--- src/rtl/piso_shift_register.sv ---
// piso_shift_register
//   Parallel-in serial-out shift register. A WIDTH-bit word is captured through
//   a valid/ready handshake, then streamed one bit per cycle in which the sink
//   asserts shift_en_i. A word may be loaded on the final bit of the current
//   frame, so frames can run back to back with no gap cycle.
//
// Ports
//   clk_i           rising-edge clock
//   rst_i           asynchronous reset, active-high
//   load_valid_i    parallel_in_i holds a word to transmit
//   load_ready_o    block accepts a word this cycle (combinational)
//   parallel_in_i   word to serialise, sampled on load accept
//   shift_en_i      sink consumes the current bit this cycle
//   serial_out_o    current serial bit, 0 when serial_valid_o=0
//   serial_valid_o  serial_out_o carries a frame bit
//   last_o          current bit is the final bit of the frame
//   done_o          one-cycle pulse, the cycle after the final bit is consumed
//
// state | meaning
// ------+----------------------------------------------------------
// IDLE  | no frame in flight, ready for a word
// SHIFT | frame in flight, shreg_q holds the not-yet-consumed bits

module piso_shift_register #(
  parameter int WIDTH     = 4,
  parameter bit MSB_FIRST = 1'b1
) (
  input  logic             clk_i,
  input  logic             rst_i,
  input  logic             load_valid_i,
  output logic             load_ready_o,
  input  logic [WIDTH-1:0] parallel_in_i,
  input  logic             shift_en_i,
  output logic             serial_out_o,
  output logic             serial_valid_o,
  output logic             last_o,
  output logic             done_o
);

  localparam int CW = $clog2(WIDTH);
  localparam logic [CW-1:0] CNT_LAST = CW'(WIDTH - 1);

  typedef enum logic {
    IDLE  = 1'b0,
    SHIFT = 1'b1
  } state_t;

  state_t           state_q, state_d;
  logic [WIDTH-1:0] shreg_q, shreg_d;
  logic [CW-1:0]    cnt_q, cnt_d;
  logic             done_q, done_d;

  logic [WIDTH-1:0] shreg_shifted;
  logic             in_shift;
  logic             last;
  logic             accept;

  assign in_shift = (state_q == SHIFT);
  assign last     = in_shift && (cnt_q == CNT_LAST);

  // Ready is gated by reset so that nothing can be accepted while the block
  // is held in reset, even though the state register already reads IDLE.
  assign load_ready_o = ~rst_i & ((state_q == IDLE) | (last & shift_en_i));
  assign accept       = load_valid_i & load_ready_o;

  // Shift toward the output end, zero-filling the vacated position.
  assign shreg_shifted = MSB_FIRST ? {shreg_q[WIDTH-2:0], 1'b0}
                                   : {1'b0, shreg_q[WIDTH-1:1]};

  assign serial_valid_o = in_shift;
  assign serial_out_o   = in_shift & (MSB_FIRST ? shreg_q[WIDTH-1] : shreg_q[0]);
  assign last_o         = last;
  assign done_o         = done_q;

  always_ff @(posedge clk_i or posedge rst_i) begin
    if (rst_i) begin
      state_q <= IDLE;
      shreg_q <= '0;
      cnt_q   <= '0;
      done_q  <= 1'b0;
    end else begin
      state_q <= state_d;
      shreg_q <= shreg_d;
      cnt_q   <= cnt_d;
      done_q  <= done_d;
    end
  end

  always_comb begin
    state_d = state_q;
    shreg_d = shreg_q;
    cnt_d   = cnt_q;
    done_d  = 1'b0;
    case (state_q)
      IDLE: begin
        if (accept) begin
          state_d = SHIFT;
          shreg_d = parallel_in_i;
          cnt_d   = '0;
        end
      end
      SHIFT: begin
        if (shift_en_i) begin
          if (last) begin
            done_d = 1'b1;
            if (accept) begin
              // Reload on the final bit: next frame starts without a gap.
              shreg_d = parallel_in_i;
              cnt_d   = '0;
            end else begin
              state_d = IDLE;
              shreg_d = '0;
              cnt_d   = '0;
            end
          end else begin
            shreg_d = shreg_shifted;
            cnt_d   = cnt_q + CW'(1);
          end
        end
      end
      default: begin
        state_d = IDLE;
      end
    endcase
  end

endmodule

--- config.mk ---
export PLATFORM = ihp-sg13g2
export DESIGN_NAME = piso_shift_register
export DESIGN_NICKNAME = d
export VERILOG_FILES = /design/src/rtl/piso_shift_register.sv
export SDC_FILE = /design/constraint.sdc
export NUM_CORES = 1
export LEC_CHECK = 0
export CAP_MARGIN = 10
export CORE_AREA = 24 24 87 90
export DETAILED_ROUTE_END_ITERATION = 10
export DIE_AREA = 0 0 111 114
export DONT_BUFFER_PORTS = 1
export PLACE_DENSITY_LB_ADDON = 0.2
export SETUP_SLACK_MARGIN = 0.1
export SLEW_MARGIN = 15
export SYNTH_ARGS = -nofsm -noshare
export SYNTH_HDL_FRONTEND = slang
export SYNTH_SLANG_ARGS = --single-unit
--- constraint.sdc ---
create_clock -name clk_i -period 0.92 [get_ports clk_i]
set_clock_uncertainty 0.2 [all_clocks]
set_input_delay 0.046 -clock clk_i [delete_from_list [all_inputs] [get_ports clk_i]]
set_output_delay 0.046 -clock clk_i [all_outputs]
set_load 0.01 [all_outputs]
==> flow_summary.ini, run 1 <==
[worst_setup_path]
slowest_delay_ns = 0.40
worstSetupPathType = input pin to flop
end_kind = flop
worstPathMaxFanout = 4
slowest_stage = dlygate4sd3_1
critPathArrivalTime_ns = 0.79
cp-start-kind = input pin
crit_top_cell = nand2b_2
path_cells = nand2b_2 -> dlygate4sd3_1 -> nand2b_2 -> o21ai_1
cp.required_ns = 0.75

[power]
cellPowerDensity_nw_per_um2 = 1370
p_leak_nw = 182
max-vdd-ir-drop_mv = 3.38

[cts]
clk_latency_ns = 0.15
root_buffer = buf_2
cts_tree = built
htree_levels = 1
ctsLongestPathBuffers = 2
cts_sinks = 8
cts_buffers = 3
clkSlewWorstSetupHoldPaths_ns = 0.05

[run_status]
status = finished with violations
failed_checks = hold timing, setup timing

[floorplan]
ios = 13
rows = 16
dieArea_um2 = 12700
n_tap_cell = 0
start_util_pct = 18.7
die_x_um = 111
core-area_um2 = 3800
die_h_um = 114

[logic_synthesis]
synth_xor_area_share_pct = 0
synth_cell_types = 14
synth_comb_area_leader = simple AND/OR/NAND/NOR gates
synth.avg_cell_area_um2 = 17.4
yosysWarnings = 1
synth_nets = 49
muxShareOfSynthArea_pct = 2.80
ys_seq_elements = 8
netlist_instances = 41
yosysSeqAreaShare_pct = 55.0
syn_area_um2 = 713
synth-simple-area-share_pct = 19.6
synth-compound-area-share_pct = 14.7

[grt]
antenna_found_initial = 0
grt_max_degree = 9
grt_pass1_vias = 347
grt_pass1_wl_um = 2200
grtUsageTotal_pct = 1.73
grt-ovfl-total = 0

[timing]
fin_crit_sh_pct = 104
drv_fanout = 0
fin_hold_ws_ns = -0.212
clock.fmax_ghz = 1.04
hold_violations = 7
post-route-min-period_ns = 0.960
fin_ws_ns = -0.0402
final-setup-viol-count = 4
drv_slew = 0
worst_pin_slew_ns = 0.243
rsz0062_at_grt = yes
max_slew_margin_pct = 90.3

[run]
maxCapViolations = 0

[drt]
wire_per_inst_um = 24.7
routed_via_density = 5.52
routed-via-count = 337
metal4WireLength_um = 0
firstDrtPassIters = 2
highest_layer = Metal3
wirelength_metal2_um = 665
ant_nets = 0
drtIter0Drc = 13
route.detailed.drc = 0
wl_um = 1500
metal3_length_um = 839

[place]
gp_congestion = 0.484
dpl_worst_slack_ns = -0.0124
hpwl_um = 1140
port_buffers = 0

[hold_path]
hold_class = input pin to flop

[layout]
nFillCells = 268
num_antenna_cells = 0
syn2layout_area_growth_pct = 38.9
fin_nets = 70
drive_gt1_share_pct = 32.8
-- Yosys cell counts --
cell type	number	area, µm²
a21oi_1	2	18.1
a22oi_1	3	32.5
and2_1	1	9.07
and3_1	1	12.7
and4_1	1	14.5
buf_8	1	23.6
dfrbpq_1	8	392
inv_1	6	32.7
mux2_2	1	20.0
nand2_1	5	36.3
nand2b_2	2	29.0
nand3_1	3	27.2
o21ai_1	6	54.4
or2_2	1	10.9
-- cell type report --
cell class                      count  area, µm²  share of cell area [%]
Clock buffer                        4       34.5                    3.48
Timing Repair Buffer               17        245                    24.7
Multi-Input combinational cell     26        281                    28.4
Inverter                            6       32.7                    3.30
Sequential cell                     8        397                    40.1
-- flip-flops by register name, summed over array words and instances (netlist names) --
signal and cells:
cnt_q 2, shreg_q 4, serial_valid_o 1, done_o 1
-- final timing paths --
path	cells past startpoint	slack, ns	end	startpoint
setup / recovery	4	-0.04	shreg_q[2]	rst_i
hold / removal	1	-0.21	done_o	shift_en_i
setup reg to reg	4	0	shreg_q[2]	cnt_q[0]
hold reg to reg	2	0.09	shreg_q[0]	shreg_q[0]
max in group asynchronous	1	0.46	shreg_q[0]	rst_i
min in group asynchronous	1	0.03	cnt_q[1]	rst_i
-- logic make-up (layout without fill, tap and decap cells) --
family | Yosys count | count (layout)
AND/OR/NAND/NOR | 14 | 14
flip-flops | 8 | 8
AO/OA/AOI/OAI | 11 | 11
multiplexers | 1 | 1
buffers and inverters | 7 | 27
-- through the flow --
step / instances / power, mW / TNS [ns] / util [%] / area (µm²)
after floorplan: 41 / 0.902 / 0 / - / 715
after global placement: 46 / 0.974 / 0 / 19.4 / 737
after detailed placement: 46 / 0.972 / -0.0129 / 19.4 / 737
after CTS: 58 / 1.23 / -0.000178 / 23.7 / 900
after global routing: 61 / 1.44 / -0.454 / 26.0 / 991
final: 61 / 1.35 / -0.123 / 26.0 / 991
-- layer usage --
metal   up-vias  global-route usage, %
Metal1      184                      -
Metal2      153                   3.43
Metal3        0                   3.47
Metal4        0                      0
Metal5        -                      0
-- where the power goes --
group / switching, mW / internal, mW / total, mW
Sequential: 0.0526 / 0.653 / 0.705
Clock: 0.0781 / 0.0767 / 0.155
Combinational: 0.201 / 0.292 / 0.493
-- cell usage in the layout (no fill, tap or decap), drive strengths merged --
master / count
a21oi: 2
a22oi: 3
and2: 1
and3: 1
and4: 1
buf: 15
dfrbpq: 8
dlygate4sd3: 6
inv: 6
mux2: 1
nand2: 5
nand2b: 2
nand3: 3
o21ai: 6
or2: 1
-- timing repair --
action / in CTS / in global routing
gates resized for setup: 10 / 6
pin swaps: 5 / 4
setup buffers: 4 / 1
hold endpoints to repair: 9 / 9
hold buffers: 4 / 2
endpoints found under the setup margin: 9 / 11
-- critical path, delay by kind of cell --
kind	cells	cell delay, ns
AO/OA/AOI/OAI	1	0.10
buffers and inverters	1	0.40
AND/OR/NAND/NOR	2	0.24
Power figures use the tool's default switching activity.
==> run 2: changes to the inputs <==
- clock period: 0.92 -> 0.8 ns (I/O delays scaled with it)
==> flow_summary.ini, run 2 (synthesis gave the netlist of run 1 again) <==
[timing]
fin_ws_ns = -0.117
rsz0062_at_grt = yes
worst_pin_slew_ns = 0.237
clock.fmax_ghz = 1.09
drv_fanout = 0
max_slew_margin_pct = 90.5
hold_violations = 9
drv_slew = 0
final-setup-viol-count = 10
post-route-min-period_ns = 0.917
fin_hold_ws_ns = -0.210
fin_crit_sh_pct = 115

[power]
p_comb_share_pct = 32.1
p_sw_share_pct = 25.1
cellPowerDensity_nw_per_um2 = 1570
net-switching-power_uw = 369
max-vdd-ir-drop_mv = 5.14
power_frac_seq_pct = 55.6
p_clk_share_pct = 12.3
p_leak_nw = 183
p_int_mw = 1.10

[cts]
htree_levels = 1
ctsLongestPathBuffers = 2
cts_tree = built
clkSlewWorstSetupHoldPaths_ns = 0.05
cts_hold_buffers = 4
root_buffer = buf_2
clk_latency_ns = 0.15
cts_sinks = 8
cts_buffers = 3

[drt]
routed-via-count = 327
wl_um = 1550
drtIter0Drc = 11
ant_nets = 0
wire_per_inst_um = 25.8
route.detailed.drc = 0
routed_via_density = 5.45
firstDrtPassIters = 2

[layout]
postLayoutCoreUtil_pct = 24.6
fin_nets = 69
drive_gt1_share_pct = 33.3
largest_register_ffs = 4
num_antenna_cells = 0
instances_no_fill = 60
multi_input_area_um2 = 281
syn2layout_area_growth_pct = 31.3
layout_common_cells = 8 x buf_1, 6 x inv_1, 6 x o21ai_1, 6 x buf_2, 5 x dfrbpq_1
final_common_cell = buf_1
top_register = shreg_q
nFillCells = 272
final_cell_area_um2 = 936
seq_area_um2 = 397
reg.largest.list = shreg_q (4), cnt_q (2)

[worst_setup_path]
worstSetupPathType = flop to output port
cp-start-kind = flop
critPathArrivalTime_ns = 0.68
end_kind = output port
cp.required_ns = 0.56
worstPathMaxFanout = 3

[place]
hpwl_um = 1210
dpl-instance-area_um2 = 771
gp_congestion = 0.486
dp.cells = 50
port_buffers = 0

[floorplan]
dieArea_um2 = 12700
n_tap_cell = 0
die_x_um = 111
start_util_pct = 18.7
die_h_um = 114
core-area_um2 = 3800
ios = 13
rows = 16

[grt]
grt-ovfl-total = 0
grt_pass1_vias = 354
grt_max_degree = 9
grt_pass1_wl_um = 2390
antenna_found_initial = 0
grtUsageTotal_pct = 1.89

[hold_path]
hold_class = input pin to flop

[run_status]
failed_checks = hold timing, setup timing
status = finished with violations

[run]
maxCapViolations = 0
## run 2: changes by cell type in the layout (fill, tap and decap cells not counted)
cell,before,now
buf_2,4,6
buf_8,4,2
dlygate4sd3_1,6,4
buf_1,7,8
## run 2: layout make-up
class                           instances  area share [%]
Sequential cell                         8            42.4
Multi-Input combinational cell         26            30.0
Clock buffer                            4            3.68
Timing Repair Buffer                   16            20.3
Inverter                                6            3.49
## run 2: per-layer routing
metal | track usage (%) | wire, µm
Metal5 | 0 | 0
Metal4 | 0 | 18
Metal3 | 3.10 | 655
Metal2 | 4.67 | 870
## run 2: power by group through the flow
stage | combinational [mW] | clock, mW | sequential (mW)
6_report | 0.472 | 0.180 | 0.816
5_1_grt | 0.524 | 0.209 | 0.831
4_1_cts | 0.474 | 0.185 | 0.811
3_5_place_dp | 0.354 | 0 | 0.815
3_3_place_gp | 0.360 | 0 | 0.814
2_1_floorplan | 0.223 | 0 | 0.819
## run 2: worst paths after layout
check | startpoint | end | slack, ns | cells after the start
setup / recovery | cnt_q[0] | load_ready_o | -0.12 | 3
hold / removal | shift_en_i | done_o | -0.21 | 1
setup reg to reg | cnt_q[0] | shreg_q[0] | -0.10 | 4
hold reg to reg | shreg_q[0] | shreg_q[0] | 0.09 | 2
max in group asynchronous | rst_i | done_o | 0.36 | 1
min in group asynchronous | rst_i | shreg_q[3] | 0.02 | 1
## run 2: through the flow
| stage | worst slack, ns | total power, mW | TNS, ns |
|---|---|---|---|
| floorplan | -0.0995 | 1.04 | -0.418 |
| global placement | -0.0994 | 1.17 | -0.470 |
| detailed placement | -0.101 | 1.17 | -0.482 |
| CTS | -0.116 | 1.47 | -0.726 |
| global route | -0.153 | 1.56 | -1.17 |
| finish | -0.117 | 1.47 | -0.691 |
## run 2: timing repair
item	CTS	global route
setup endpoints to repair	12	12
endpoints found under the hold margin	9	9
resized for setup	9	2
setup buffers	2	0
pin swaps	7	0
## run 2: critical path, cell delays in order (launching register included)
cell and delay, ns:
dfrbpq_2 0.20, nand3_1 0.13, buf_2 0.12, a21oi_2 0.09
==> run 3: changes to the inputs <==
- REMOVE_ABC_BUFFERS: default -> 1
==> flow_summary.ini, run 3 (synthesis gave the netlist of run 1 again) <==
[run_status]
status = finished with violations
failed_checks = hold timing, setup timing

[layout]
largest_register_ffs = 4
top_register = shreg_q
postLayoutCoreUtil_pct = 27.1
drive_gt1_share_pct = 34.4
reg.largest.list = shreg_q (4), cnt_q (2)
final_cell_area_um2 = 1030
syn2layout_area_growth_pct = 44.5
fin_nets = 74
layout_common_cells = 10 x buf_1, 6 x inv_1, 6 x o21ai_1, 6 x buf_8, 5 x dfrbpq_1
num_antenna_cells = 0
final_common_cell = buf_1
instances_no_fill = 64

[place]
hpwl_um = 1200
port_buffers = 0
dp.cells = 52
dpl-instance-area_um2 = 778
gp_congestion = 0.482

[cts]
cts_buffers = 3
cts_sinks = 8
root_buffer = buf_2
cts_hold_buffers = 4
clkSlewWorstSetupHoldPaths_ns = 0.06
htree_levels = 1
cts_tree = built
clk_latency_ns = 0.16
ctsLongestPathBuffers = 2

[drt]
route.detailed.drc = 0
wire_per_inst_um = 25.5
routed_via_density = 5.56
drtIter0Drc = 21
wl_um = 1630
firstDrtPassIters = 2
ant_nets = 0
routed-via-count = 356

[power]
max-vdd-ir-drop_mv = 11.5
p_leak_nw = 177
cellPowerDensity_nw_per_um2 = 1610

[timing]
drv_fanout = 0
fin_hold_ws_ns = -0.215
clock.fmax_ghz = 1.05
max_slew_margin_pct = 90.2
final-setup-viol-count = 11
post-route-min-period_ns = 0.948
fin_crit_sh_pct = 119
fin_ws_ns = -0.148
worst_pin_slew_ns = 0.246
hold_violations = 9
drv_slew = 0
rsz0062_at_grt = yes
setup_tns_ns = -0.973

[grt]
grt-ovfl-total = 0
grt_max_degree = 9
antenna_found_initial = 0
grt_pass1_vias = 392
grt_pass1_wl_um = 2440
grtUsageTotal_pct = 1.91

[worst_setup_path]
end_kind = output port
cp.required_ns = 0.56
startpoint = cnt_q[0]
worstPathMaxFanout = 3
worstSetupPathType = flop to output port
cp_top_family = buffers and inverters
critPathBufInv = 3
worstReg2RegStart = cnt_q[0]
cp-start-kind = flop
slowest_delay_ns = 0.20
critPathArrivalTime_ns = 0.71
path_cells = buf_2 -> buf_8 -> buf_8 -> and3_1
slowest_stage = dfrbpq_2
crit_top_cell = buf_8

[floorplan]
ios = 13
die_x_um = 111
start_util_pct = 18.7
dieArea_um2 = 12700
core-area_um2 = 3800
rows = 16
die_h_um = 114
n_tap_cell = 0

[hold_path]
min_from = shift_en_i
hold_class = input pin to flop

[run]
maxCapViolations = 0
run 3: cell types whose count changed in the layout (fill, tap and decap cells not counted):
| cell | change |
|---|---|
| nand2_1 | -1 |
| and3_2 | -1 |
| and3_1 | +1 |
| buf_8 | +4 |
| nand2_2 | +1 |
| buf_2 | -2 |
| buf_1 | +2 |
run 3: area by class of cell:
| cell class | count | area [µm²] |
|---|---|---|
| timing repair buffer | 21 | 288 |
| fill | 281 | 2770 |
| clock buffer | 3 | 27.2 |
| sequential | 8 | 397 |
| multi-input combinational | 26 | 285 |
| inverter | 6 | 32.7 |
run 3: where the power goes:
part,total (mW),switching [mW],internal (mW)
sequential,0.812,0.0620,0.750
clock,0.169,0.0942,0.0744
combinational,0.677,0.258,0.419
total,1.66,0.414,1.24
run 3: repair_timing:
item / 4_1_cts / 5_1_grt
endpoints found under the setup margin: 12 / 12
endpoints found under the hold margin: 9 / 9
cloned: 0 / 0
pin swaps: 6 / 8
resized for setup: 10 / 10
setup buffers: 4 / 1
run 3: final timing paths:
path	endpoint	slack, ns	depth (start not counted)
worst max-delay path	last_o	-0.15	4
worst min-delay path	done_o	-0.21	1
worst max register to register	shreg_q[2]	-0.11	5
worst min register to register	shreg_q[0]	0.09	2
max in group asynchronous	shreg_q[3]	0.35	1
min in group asynchronous	serial_valid_o	0.02	1
run 3: metrics by stage:
stage,power (mW),setup WS (ns),hold slack (ns)
2_1_floorplan,0.987,-0.138,-0.0847
3_3_place_gp,1.16,-0.105,-0.0678
3_5_place_dp,1.16,-0.111,-0.0661
4_1_cts,1.47,-0.116,-0.217
5_1_grt,1.75,-0.202,-0.233
6_report,1.66,-0.148,-0.215
run 3: layer usage:
layer / wire [µm] / vias up / GRT usage, % / share of wire (%)
Metal5: 0 / - / 0 / 0
Metal4: 6 / 0 / 0 / 0.37
Metal1: - / 193 / - / -
Metal2: 794 / 161 / 4.09 / 49
Metal3: 832 / 2 / 3.58 / 51
